### src/rtl/boot_mem_pkg.sv
// Shared types and sizing helpers for the boot memory controller.
// The optional run-time write port is enabled by defining BMEM_WRITE_EN.
package boot_mem_pkg;

    typedef enum logic {
        ST_INIT,
        ST_RUN
    } state_t;

    localparam int             DEFAULT_DATA_W    = 32;
    localparam logic [31:0]    DEFAULT_INIT_WORD = 32'h0000_0013;

    function automatic int calc_idx_w(input int depth);
        return $clog2(depth);
    endfunction

    function automatic int calc_byte_off_w(input int data_w);
        return $clog2(data_w / 8);
    endfunction

    localparam int BYTE_OFF_W = calc_byte_off_w(DEFAULT_DATA_W);

endpackage

### src/rtl/boot_mem_array.sv
// Boot memory storage: one write port and one registered synchronous read port.
// Read-during-write to the same index returns the previous contents.
module boot_mem_array #(
    parameter int DATA_W = 32,
    parameter int DEPTH  = 64,
    parameter int IDX_W  = 6
) (
    input  logic              clock,
    input  logic              reset,
    input  logic              wr_en,
    input  logic [IDX_W-1:0]  wr_idx,
    input  logic [DATA_W-1:0] wr_data,
    input  logic              rd_en,
    input  logic [IDX_W-1:0]  rd_idx,
    output logic [DATA_W-1:0] rd_data
);

    logic [DATA_W-1:0] mem [DEPTH];

    // NOTE: the storage has no reset so it maps onto RAM; the init sweep fills it instead.
    always_ff @(posedge clock) begin
        if (wr_en) begin
            mem[wr_idx] <= wr_data;
        end
    end

    // Read data only moves on a read so it doubles as the held response payload.
    always_ff @(posedge clock or negedge reset) begin
        if (!reset) begin
            rd_data <= '0;
        end else if (rd_en) begin
            rd_data <= mem[rd_idx];
        end
    end

endmodule

### src/rtl/boot_mem_ctrl.sv
// Boot memory controller: init sweep, valid/ready read port, address checking.
// Define BMEM_WRITE_EN to add the run-time write port.
module boot_mem_ctrl
    import boot_mem_pkg::*;
#(
    parameter int                DATA_W    = 32,
    parameter int                DEPTH     = 64,
    parameter int                ADDR_W    = 32,
    parameter logic [DATA_W-1:0] INIT_WORD = DATA_W'(DEFAULT_INIT_WORD)
) (
    input  logic              clock,
    input  logic              reset,
    input  logic              io_req_valid,
    output logic              io_req_ready,
    input  logic [ADDR_W-1:0] io_req_addr,
    output logic              io_resp_valid,
    input  logic              io_resp_ready,
    output logic [DATA_W-1:0] io_resp_data,
    output logic              io_resp_err,
`ifdef BMEM_WRITE_EN
    input  logic              io_wr_en,
    input  logic [ADDR_W-1:0] io_wr_addr,
    input  logic [DATA_W-1:0] io_wr_data,
`endif
    output logic              io_init_done
);

    localparam int               IDX_W    = calc_idx_w(DEPTH);
    localparam int               BOFF_W   = calc_byte_off_w(DATA_W);
    localparam logic [ADDR_W-1:0] OFF_MASK = ADDR_W'((1 << BOFF_W) - 1);

    function automatic logic addr_bad(input logic [ADDR_W-1:0] addr);
        return ((addr & OFF_MASK) != '0) || ((addr >> (BOFF_W + IDX_W)) != '0);
    endfunction

    function automatic logic [IDX_W-1:0] addr_idx(input logic [ADDR_W-1:0] addr);
        return IDX_W'(addr >> BOFF_W);
    endfunction

    state_t            state, state_nxt;
    logic [IDX_W-1:0]  init_cnt;
    logic              resp_valid_q;
    logic              resp_err_q;
    logic              req_accept;
    logic              mem_we;
    logic [IDX_W-1:0]  mem_widx;
    logic [DATA_W-1:0] mem_wdata;
    logic [DATA_W-1:0] rd_data;

    // NOTE: state registers use non-blocking assignments so every flop samples pre-edge values.
    always_ff @(posedge clock or negedge reset) begin
        if (!reset) begin
            state    <= ST_INIT;
            init_cnt <= '0;
        end else begin
            state <= state_nxt;
            if (state == ST_INIT) begin
                init_cnt <= init_cnt + 1'b1;
            end
        end
    end

    // NOTE: the default assignment first keeps this block free of inferred latches.
    always_comb begin
        state_nxt = state;
        if (state == ST_INIT && init_cnt == IDX_W'(DEPTH - 1)) begin
            state_nxt = ST_RUN;
        end
    end

    assign io_init_done = (state == ST_RUN);
    assign io_req_ready = (state == ST_RUN) && (!resp_valid_q || io_resp_ready);
    assign req_accept   = io_req_valid && io_req_ready;

    // A new accept overwrites the register even while the old response hands off.
    always_ff @(posedge clock or negedge reset) begin
        if (!reset) begin
            resp_valid_q <= 1'b0;
            resp_err_q   <= 1'b0;
        end else if (req_accept) begin
            resp_valid_q <= 1'b1;
            resp_err_q   <= addr_bad(io_req_addr);
        end else if (io_resp_ready) begin
            resp_valid_q <= 1'b0;
        end
    end

    assign io_resp_valid = resp_valid_q;
    assign io_resp_err   = resp_err_q;
    assign io_resp_data  = resp_err_q ? '0 : rd_data;

`ifdef BMEM_WRITE_EN
    logic wr_ok;
    assign wr_ok     = (state == ST_RUN) && io_wr_en && !addr_bad(io_wr_addr);
    assign mem_we    = (state == ST_INIT) || wr_ok;
    assign mem_widx  = (state == ST_INIT) ? init_cnt : addr_idx(io_wr_addr);
    assign mem_wdata = (state == ST_INIT) ? INIT_WORD : io_wr_data;
`else
    assign mem_we    = (state == ST_INIT);
    assign mem_widx  = init_cnt;
    assign mem_wdata = INIT_WORD;
`endif

    boot_mem_array #(
        .DATA_W (DATA_W),
        .DEPTH  (DEPTH),
        .IDX_W  (IDX_W)
    ) u_array (
        .clock   (clock),
        .reset   (reset),
        .wr_en   (mem_we),
        .wr_idx  (mem_widx),
        .wr_data (mem_wdata),
        .rd_en   (req_accept),
        .rd_idx  (addr_idx(io_req_addr)),
        .rd_data (rd_data)
    );

endmodule

### config.mk
export PLATFORM = asap7
export DESIGN_NAME = boot_mem_ctrl
export DESIGN_NICKNAME = d
export VERILOG_FILES = /design/src/rtl/boot_mem_pkg.sv /design/src/rtl/boot_mem_array.sv /design/src/rtl/boot_mem_ctrl.sv
export SDC_FILE = /design/constraint.sdc
export NUM_CORES = 1
export LEC_CHECK = 0
export ABC_AREA = 0
export BUFFER_PORTS_ARGS = -buffer_cell BUFx2_ASAP7_75t_R
export CORE_UTILIZATION = 41
export CORNER = BC
export DETAILED_ROUTE_END_ITERATION = 10
export GPL_TIMING_DRIVEN = 0
export PLACE_DENSITY = 0.84
export RECOVER_POWER = 100
export SYNTH_ARGS = -nofsm -noshare
export SYNTH_HDL_FRONTEND = slang
export SYNTH_SLANG_ARGS = --single-unit
### constraint.sdc
# times in ps, capacitances in fF
create_clock -name clock -period 410 [get_ports clock]
set_clock_uncertainty 10 [all_clocks]
set_input_delay 82 -clock clock [delete_from_list [all_inputs] [get_ports clock]]
set_output_delay 82 -clock clock [all_outputs]
set_load 5 [all_outputs]
### asap7_excerpts/config.mk
# Some lines of asap7/config.mk
# A value set with ?= is a default, which the design's own settings replace.
export DONT_USE_CELLS          = *x1p*_ASAP7* *xp*_ASAP7*
export DONT_USE_CELLS          += SDF* ICG*
export IO_PLACER_H             ?= M4
export IO_PLACER_V             ?= M5
export PLACE_DENSITY ?= 0.60
export MIN_ROUTING_LAYER       ?= M2
export MIN_CLK_ROUTING_LAYER   ?= M4
export MAX_ROUTING_LAYER       ?= M7
### asap7_excerpts/tech.lef
# Some lines of asap7/lef/asap7_tech_1x_201209.lef
LAYER M2
  TYPE ROUTING ;
  DIRECTION HORIZONTAL ;
  WIDTH 0.018 ;
  PITCH 0.045 0.036 ;
END M2
LAYER M3
  TYPE ROUTING ;
  DIRECTION VERTICAL ;
  PITCH 0.036 ;
  WIDTH 0.018 ;
END M3
LAYER M4
  TYPE ROUTING ;
  DIRECTION HORIZONTAL ;
  PITCH 0.048 ;
  WIDTH 0.024 ;
END M4
LAYER M5
  TYPE ROUTING ;
  DIRECTION VERTICAL ;
  PITCH 0.048 ;
  WIDTH 0.024 ;
END M5
LAYER M6
  TYPE ROUTING ;
  DIRECTION HORIZONTAL ;
  PITCH 0.064 ;
  WIDTH 0.032 ;
END M6
LAYER M7
  TYPE ROUTING ;
  DIRECTION VERTICAL ;
  PITCH 0.064 ;
  WIDTH 0.032 ;
  TYPE ROUTING ;
  DIRECTION VERTICAL ;
END M7
# Some lines of asap7/lef/asap7sc7p5t_28_R_1x_220121a.lef
SITE asap7sc7p5t
  CLASS CORE ;
  SIZE 0.054 BY 0.270 ;
END asap7sc7p5t
### asap7_excerpts/setRC.tcl
# Some lines of asap7/setRC.tcl
# kohm/um and fF/um, for estimates until the routed wires are extracted.
set_layer_rc -layer M2 -resistance 4.62311E-02 -capacitance 1.84542E-01
set_layer_rc -layer M3 -resistance 3.63251E-02 -capacitance 1.53955E-01
set_layer_rc -layer M4 -resistance 2.03083E-02 -capacitance 1.89434E-01
set_layer_rc -layer M5 -resistance 1.93005E-02 -capacitance 1.71593E-01
set_layer_rc -layer M6 -resistance 1.18619E-02 -capacitance 1.76146E-01
set_layer_rc -layer M7 -resistance 1.25311E-02 -capacitance 1.47030E-01
set_wire_rc -signal -resistance 3.23151E-02 -capacitance 1.73323E-01
set_wire_rc -clock -resistance 5.13971E-02 -capacitance 1.44549E-01
### asap7_excerpts/cells.lib
/* Parts of the Liberty data used for synthesis and timing (excerpt, values as in the source). It
   holds, for a selection of cell families, the type with the most instances after synthesis. Some
   cells of the worst setup path after layout are included. Some of that path's arcs have their
   delay table, with only the index points near the path's slews and loads. The other tables are
   samples, cut to their first index points. Units and nominal conditions, the same in each file,
   are given once. Everything else is left out. */
/* asap7/lib/NLDM/asap7sc7p5t_INVBUF_RVT_FF_nldm_220122.lib.gz */
library (asap7sc7p5t_INVBUF_RVT_FF_nldm_211120) {
  delay_model : table_lookup;
  capacitive_load_unit (1,ff);
  leakage_power_unit : "1pW";
  time_unit : "1ps";
  voltage_unit : "1V";
  nom_temperature : 0;
  nom_voltage : 0.77;
  operating_conditions (PVT_0P77V_0C) {
    process : 1;
    temperature : 0;
    voltage : 0.77;
  }
  lu_table_template (delay_template_7x7_x1) {
    variable_1 : input_net_transition;
    variable_2 : total_output_net_capacitance;
  }
  power_lut_template (power_template_7x7_x1) {
    variable_1 : input_transition_time;
    variable_2 : total_output_net_capacitance;
  }
  cell (BUFx2_ASAP7_75t_R) {
    area : 0.0729;
    leakage_power () {
      value : 86.9786;
    }
    pin (Y) {
      direction : output;
      function : "A";
      timing () {
        related_pin : "A";
        timing_sense : positive_unate;
        timing_type : combinational;
        cell_fall (delay_template_7x7_x1) {
          index_1 ("5, 10, 20");
          index_2 ("1.44, 2.88, 5.76");
          values ( \
            "13.3951, 15.6055, 19.421", \
            "15.033, 17.2451, 21.0313", \
            "18.1586, 20.3794, 24.1683" \
          );
        }
      }
      internal_power () {
        related_pin : "A";
        rise_power (power_template_7x7_x1) {
          index_1 ("5, 10, 20");
          index_2 ("1.44, 2.88, 5.76");
          values ( \
            "0.225307, 0.235589, 0.246502", \
            "0.218563, 0.227516, 0.237905", \
            "0.212837, 0.219092, 0.224657" \
          );
        }
      }
    }
    pin (A) {
      direction : input;
      capacitance : 0.577042;
    }
  }
}
/* asap7/lib/NLDM/asap7sc7p5t_SIMPLE_RVT_FF_nldm_211120.lib.gz */
library (asap7sc7p5t_SIMPLE_RVT_FF_nldm_250407) {
  lu_table_template (delay_template_7x7) {
    variable_1 : input_net_transition;
    variable_2 : total_output_net_capacitance;
  }
  cell (AND2x2_ASAP7_75t_R) {
    area : 0.08748;
    pin (Y) {
      direction : output;
      function : "(A * B)";
      timing () {
        related_pin : "B";
        timing_sense : positive_unate;
        timing_type : combinational;
        cell_fall (delay_template_7x7) {
          index_1 ("5, 10, 20");
          index_2 ("1.44, 2.88");
          values ( \
            "13.9294, 16.1726", \
            "15.5715, 17.8149", \
            "18.7696, 20.9977" \
          );
        }
      }
    }
    pin (A) {
      direction : input;
      capacitance : 0.565527;
    }
    pin (B) {
      direction : input;
      capacitance : 0.577011;
    }
  }
  cell (OR2x2_ASAP7_75t_R) {
    area : 0.08748;
    pin (Y) {
      direction : output;
      function : "(A) + (B)";
      timing () {
        related_pin : "B";
        timing_sense : positive_unate;
        timing_type : combinational;
        cell_fall (delay_template_7x7) {
          index_1 ("5, 10");
          index_2 ("1.44, 2.88");
          values ( \
            "16.225, 18.6723", \
            "17.7157, 20.1673" \
          );
        }
      }
    }
    pin (A) {
      direction : input;
      capacitance : 0.574119;
    }
    pin (B) {
      direction : input;
      capacitance : 0.572042;
    }
  }
  cell (OR4x1_ASAP7_75t_R) {
    area : 0.10206;
    cell_leakage_power : 68.2901;
    leakage_power () {
      value : 68.2901;
    }
    pin (Y) {
      direction : output;
      function : "(A) + (B) + (C) + (D)";
    }
    pin (A) {
      direction : input;
      capacitance : 0.65693;
    }
    pin (B) {
      direction : input;
      capacitance : 0.613645;
    }
    pin (C) {
      direction : input;
      capacitance : 0.612334;
    }
    pin (D) {
      direction : input;
      capacitance : 0.630443;
    }
  }
  cell (XOR2x2_ASAP7_75t_R) {
    area : 0.16038;
    cell_leakage_power : 157.72;
    leakage_power () {
      value : 157.72;
    }
    pin (Y) {
      direction : output;
      function : "(A * !B) + (!A * B)";
    }
    pin (A) {
      direction : input;
      capacitance : 0.995826;
    }
    pin (B) {
      direction : input;
      capacitance : 1.08174;
    }
  }
}
/* asap7/lib/NLDM/asap7sc7p5t_SEQ_RVT_FF_nldm_220123.lib */
library (asap7sc7p5t_SEQ_RVT_FF_nldm_220123) {
  power_lut_template (passive_power_template_7x1) {
    variable_1 : input_transition_time;
  }
  cell (DFFASRHQNx1_ASAP7_75t_R) {
    area : 0.37908;
    leakage_power () {
      value : 190.671;
    }
    pin (QN) {
      direction : output;
      function : "IQN";
    }
    pin (CLK) {
      direction : input;
      capacitance : 0.503152;
      internal_power () {
        when : "(!D * !RESETN * !SETN * !QN)";
        rise_power (passive_power_template_7x1) {
          index_1 ("5, 10");
          values ( \
            "0.3345, 0.32966" \
          );
        }
      }
    }
    pin (D) {
      direction : input;
      capacitance : 0.623429;
    }
    pin (RESETN) {
      direction : input;
      capacitance : 0.802909;
    }
    pin (SETN) {
      direction : input;
      capacitance : 1.16446;
    }
    ff (IQN,IQNN) {
      clear : "!SETN";
      clocked_on : "CLK";
      next_state : "!D";
      preset : "!RESETN";
    }
  }
}
Use of the excerpt's cells after synthesis:

Instances and area
* BUFx2: number 31, total area 2.260 µm²
* DFFASRHQNx1: number 10, total area 3.791 µm²
* OR4x1: number 8, total area 0.816 µm²
* XOR2x2: number 4, total area 0.642 µm²
* OR2x2: number 3, total area 0.262 µm²
* AND2x2: number 2, total area 0.175 µm²
* other types (13): number 20, total area 2.027 µm²
* all cells: number 78, total area 9.973 µm²

Slew, load and delay along the final worst setup path:

Extracted parasitics: loads include the wires, and delays are computed at the effective capacitance, not at the whole load.

* path type: input port to output port
* arrival at the input port: 82.0 ps

Arcs
* BUFx2: timing arc A to Y, edges fall to fall, wire delay to the input 0.1 ps, input slew 0.2 ps, load capacitance 1.76 fF, cell delay 12.3 ps, output arrival 94.3 ps
* OR2x2: timing arc B to Y, edges fall to fall, wire delay to the input 0.1 ps, input slew 7.8 ps, load capacitance 1.82 fF, cell delay 17.7 ps, output arrival 112.1 ps
* AND2x2: timing arc B to Y, edges fall to fall, wire delay to the input 0.1 ps, input slew 9.3 ps, load capacitance 0.61 fF, cell delay 14.0 ps, output arrival 126.2 ps
* BUFx2: timing arc A to Y, edges fall to fall, wire delay to the input 0.0 ps, input slew 5.4 ps, load capacitance 5.37 fF, cell delay 18.7 ps, output arrival 144.9 ps

* data arrival time: 145.5 ps
* required time: 318.0 ps
* setup slack: 172.5 ps

==> flow_summary.yaml <==
synth:
  ys_seq_area_share_pct: 38.0
  netlist_instances: 78
  ys_types: 19
  ys_ff_latch: 10
  synth.avg_cell_area_um2: 0.128
  yosys.area.top_type: "DFFASRHQNx1"
  yosys-top-cells-area: "DFFASRHQNx1, BUFx2, OR4x1"
  synth.top_cell.area_share_pct: 38.0
  ys.warnings.count: 1
  netlist_area_um2: 9.97
route:
  drtPass1Iterations: 2
  drt_iter0_markers: 2
  finalWirelength_um: 241
  drc: 0
  avgViaCountPerCell: 4.55
  wl_per_cell_um: 1.28
  drtAntennaViolNets: 0
  vias: 856
power_and_ir_drop:
  max-vdd-ir-drop_mv: 1.66
  power_density_nw_per_um2: 4720
  p_leak_nw: 8.44
  total_power_uw: 72.8
place:
  io_buffers: 36
  hpwl_um: 212
  gp_congestion: 0.494
sta:
  fin_tns_setup_ps: 0
  grt_setup_unrepaired: "no"
  setup_viol: 0
  fmax_mhz: 4210
  fin_crit_sh_pct: 57.9
  timing.hold.ws_ps: 29.6
  finalHoldViolations: 0
  slew_viol_final: 0
  relSlewSlack_pct: 82.6
  final.min_clock_period_ps: 238
  max_slew.worst_pin.slew_ps: 55.6
global_route:
  grt_pass1_wl_um: 375
  grt_max_degree: 11
  overflow: 0
  grt_pass1_vias: 828
  grt.total_usage_pct: 6.11
finish:
  nFillCells: 124
  num_antenna_cells: 0
  syn_to_final_growth_pct: 54.7
  layout_common_cells: "BUFx2, TIELOx1, DFFASRHQNx1, TIEHIx1, OR4x1"
  layout_commonest_cell: "BUFx2"
  nNetsFinal: 192
  layout-drive-gt1-share_pct: 53.9
clock_tree:
  clock_latency_ps: 29
  cts.reportedPaths.clkPinSlew_ps: 13
  cts_buffers: 3
  cts.sinks: 10
  cts_buffer_depth: 2
  postCtsSetupBuffers: 0
  hold_buffers: 0
  cts_tree: "done"
  root_buffer: "BUFx2"
  htree_levels: 1
  cts_resized: 0
floorplan:
  die_width_um: 6.93
  die_y_um: 6.93
  rows: 17
  core_um2: 22.3
  ios: 72
  die-area_um2: 48.0
  start_util_pct: 44.7
setup_path:
  critical_path_class: "in2out"
  critPathRequiredTime_ps: 318
  cp-end-kind: "output port"
  path_max_fanout: 2
  cp_data_arrival_time_ps: 146
  critPathLaunchType: "input pin"
run:
  maxCapViolCount: 0
hold_path:
  hp-class: "reg2reg"
status:
  run_status: "completed"
## state kept, by name, summed over array words and instances (netlist names)
name / count
init_cnt: 6
io_init_done: 1
io_resp_err: 1
io_resp_valid: 1
u_array.rd_data: 1
## cells by family after synthesis
group,Yosys count,share of synthesized area (%)
flip-flops,10,38.0
buffers and inverters,35,25.1
AO/OA/AOI/OAI,5,7.75
XOR/XNOR,5,8.04
other,2,0.877
AND/OR/NAND/NOR,21,20.2
## power by group
part / total [mW] / leakage, nW / switching, mW / internal, mW
logic: 0.0261 / 7.17 / 0.0157 / 0.0104
clock network: 0.0218 / 0.130 / 0.0120 / 0.00986
registers: 0.0249 / 1.13 / 0.00000000000000000825 / 0.0249
## routing by layer
metal  routed length, um  GRT usage (%)  vias to the layer above  share of wire, %
M5                    10           2.45                        0               4.1
M1                     -              -                      342                 -
M4                    39           3.69                       19                16
M7                     0              0                        -                 0
M3                    96           10.6                       78                40
M6                     0              0                        0                 0
M2                    94           13.5                      417                39
## layout make-up
| class | instances | area, um2 | share of cell area [%] |
|---|---|---|---|
| tie cells | 39 | 1.71 | 11.1 |
| repair buffers | 36 | 2.62 | 17.0 |
| flip-flops and latches | 10 | 3.79 | 24.6 |
| plain buffers | 31 | 2.26 | 14.7 |
| multi-input cells | 31 | 3.59 | 23.3 |
| inverters | 4 | 0.248 | 1.61 |
| clock buffers | 3 | 0.219 | 1.42 |
| well taps | 34 | 0.991 | 6.43 |
## cell usage after synthesis
| cell | instances |
|---|---|
| AND2x2 | 2 |
| AO21x1 | 1 |
| AO31x2 | 1 |
| BUFx2 | 31 |
| DFFASRHQNx1 | 10 |
| INVx1 | 3 |
| INVx6 | 1 |
| NAND2x1 | 1 |
| NOR2x1 | 2 |
| OA31x2 | 1 |
| OAI21x1 | 2 |
| OR2x2 | 3 |
| OR3x1 | 3 |
| OR4x1 | 8 |
| OR5x1 | 2 |
| TIEHIx1 | 1 |
| TIELOx1 | 1 |
| XNOR2x2 | 1 |
| XOR2x2 | 4 |
## worst paths after layout
path	to	cells after the start	start	slack, ps
max	io_req_ready	4	io_resp_ready	172
min	u_array.rd_data[1]$_DFFE_PN0P_	1	u_array.rd_data[1]$_DFFE_PN0P_	30
max reg2reg	init_cnt[5]$_DFFE_PN0N_	3	io_init_done$_DFFE_PN0P_	243
min reg2reg	u_array.rd_data[1]$_DFFE_PN0P_	1	u_array.rd_data[1]$_DFFE_PN0P_	30
max in group asynchronous	io_resp_valid$_DFFE_PN0P_	1	reset	338
min in group asynchronous	init_cnt[1]$_DFFE_PN0N_	1	reset	41
## worst max-delay path, stage by stage
cell and delay, ps:
BUFx2 12, OR2x2 18, AND2x2 14, BUFx2 19
## per-stage QoR
stage	setup WS, ps	std cells	cell area (um2)	util, %
6_report	172	188	15.4	69.2
5_1_grt	170	188	15.4	69.2
3_3_place_gp	172	185	15.2	68.2
3_5_place_dp	172	185	15.2	68.2
2_1_floorplan	200	115	11.6	-
4_1_cts	172	188	15.4	69.2
Note: power is estimated with default switching activity, not from simulation.
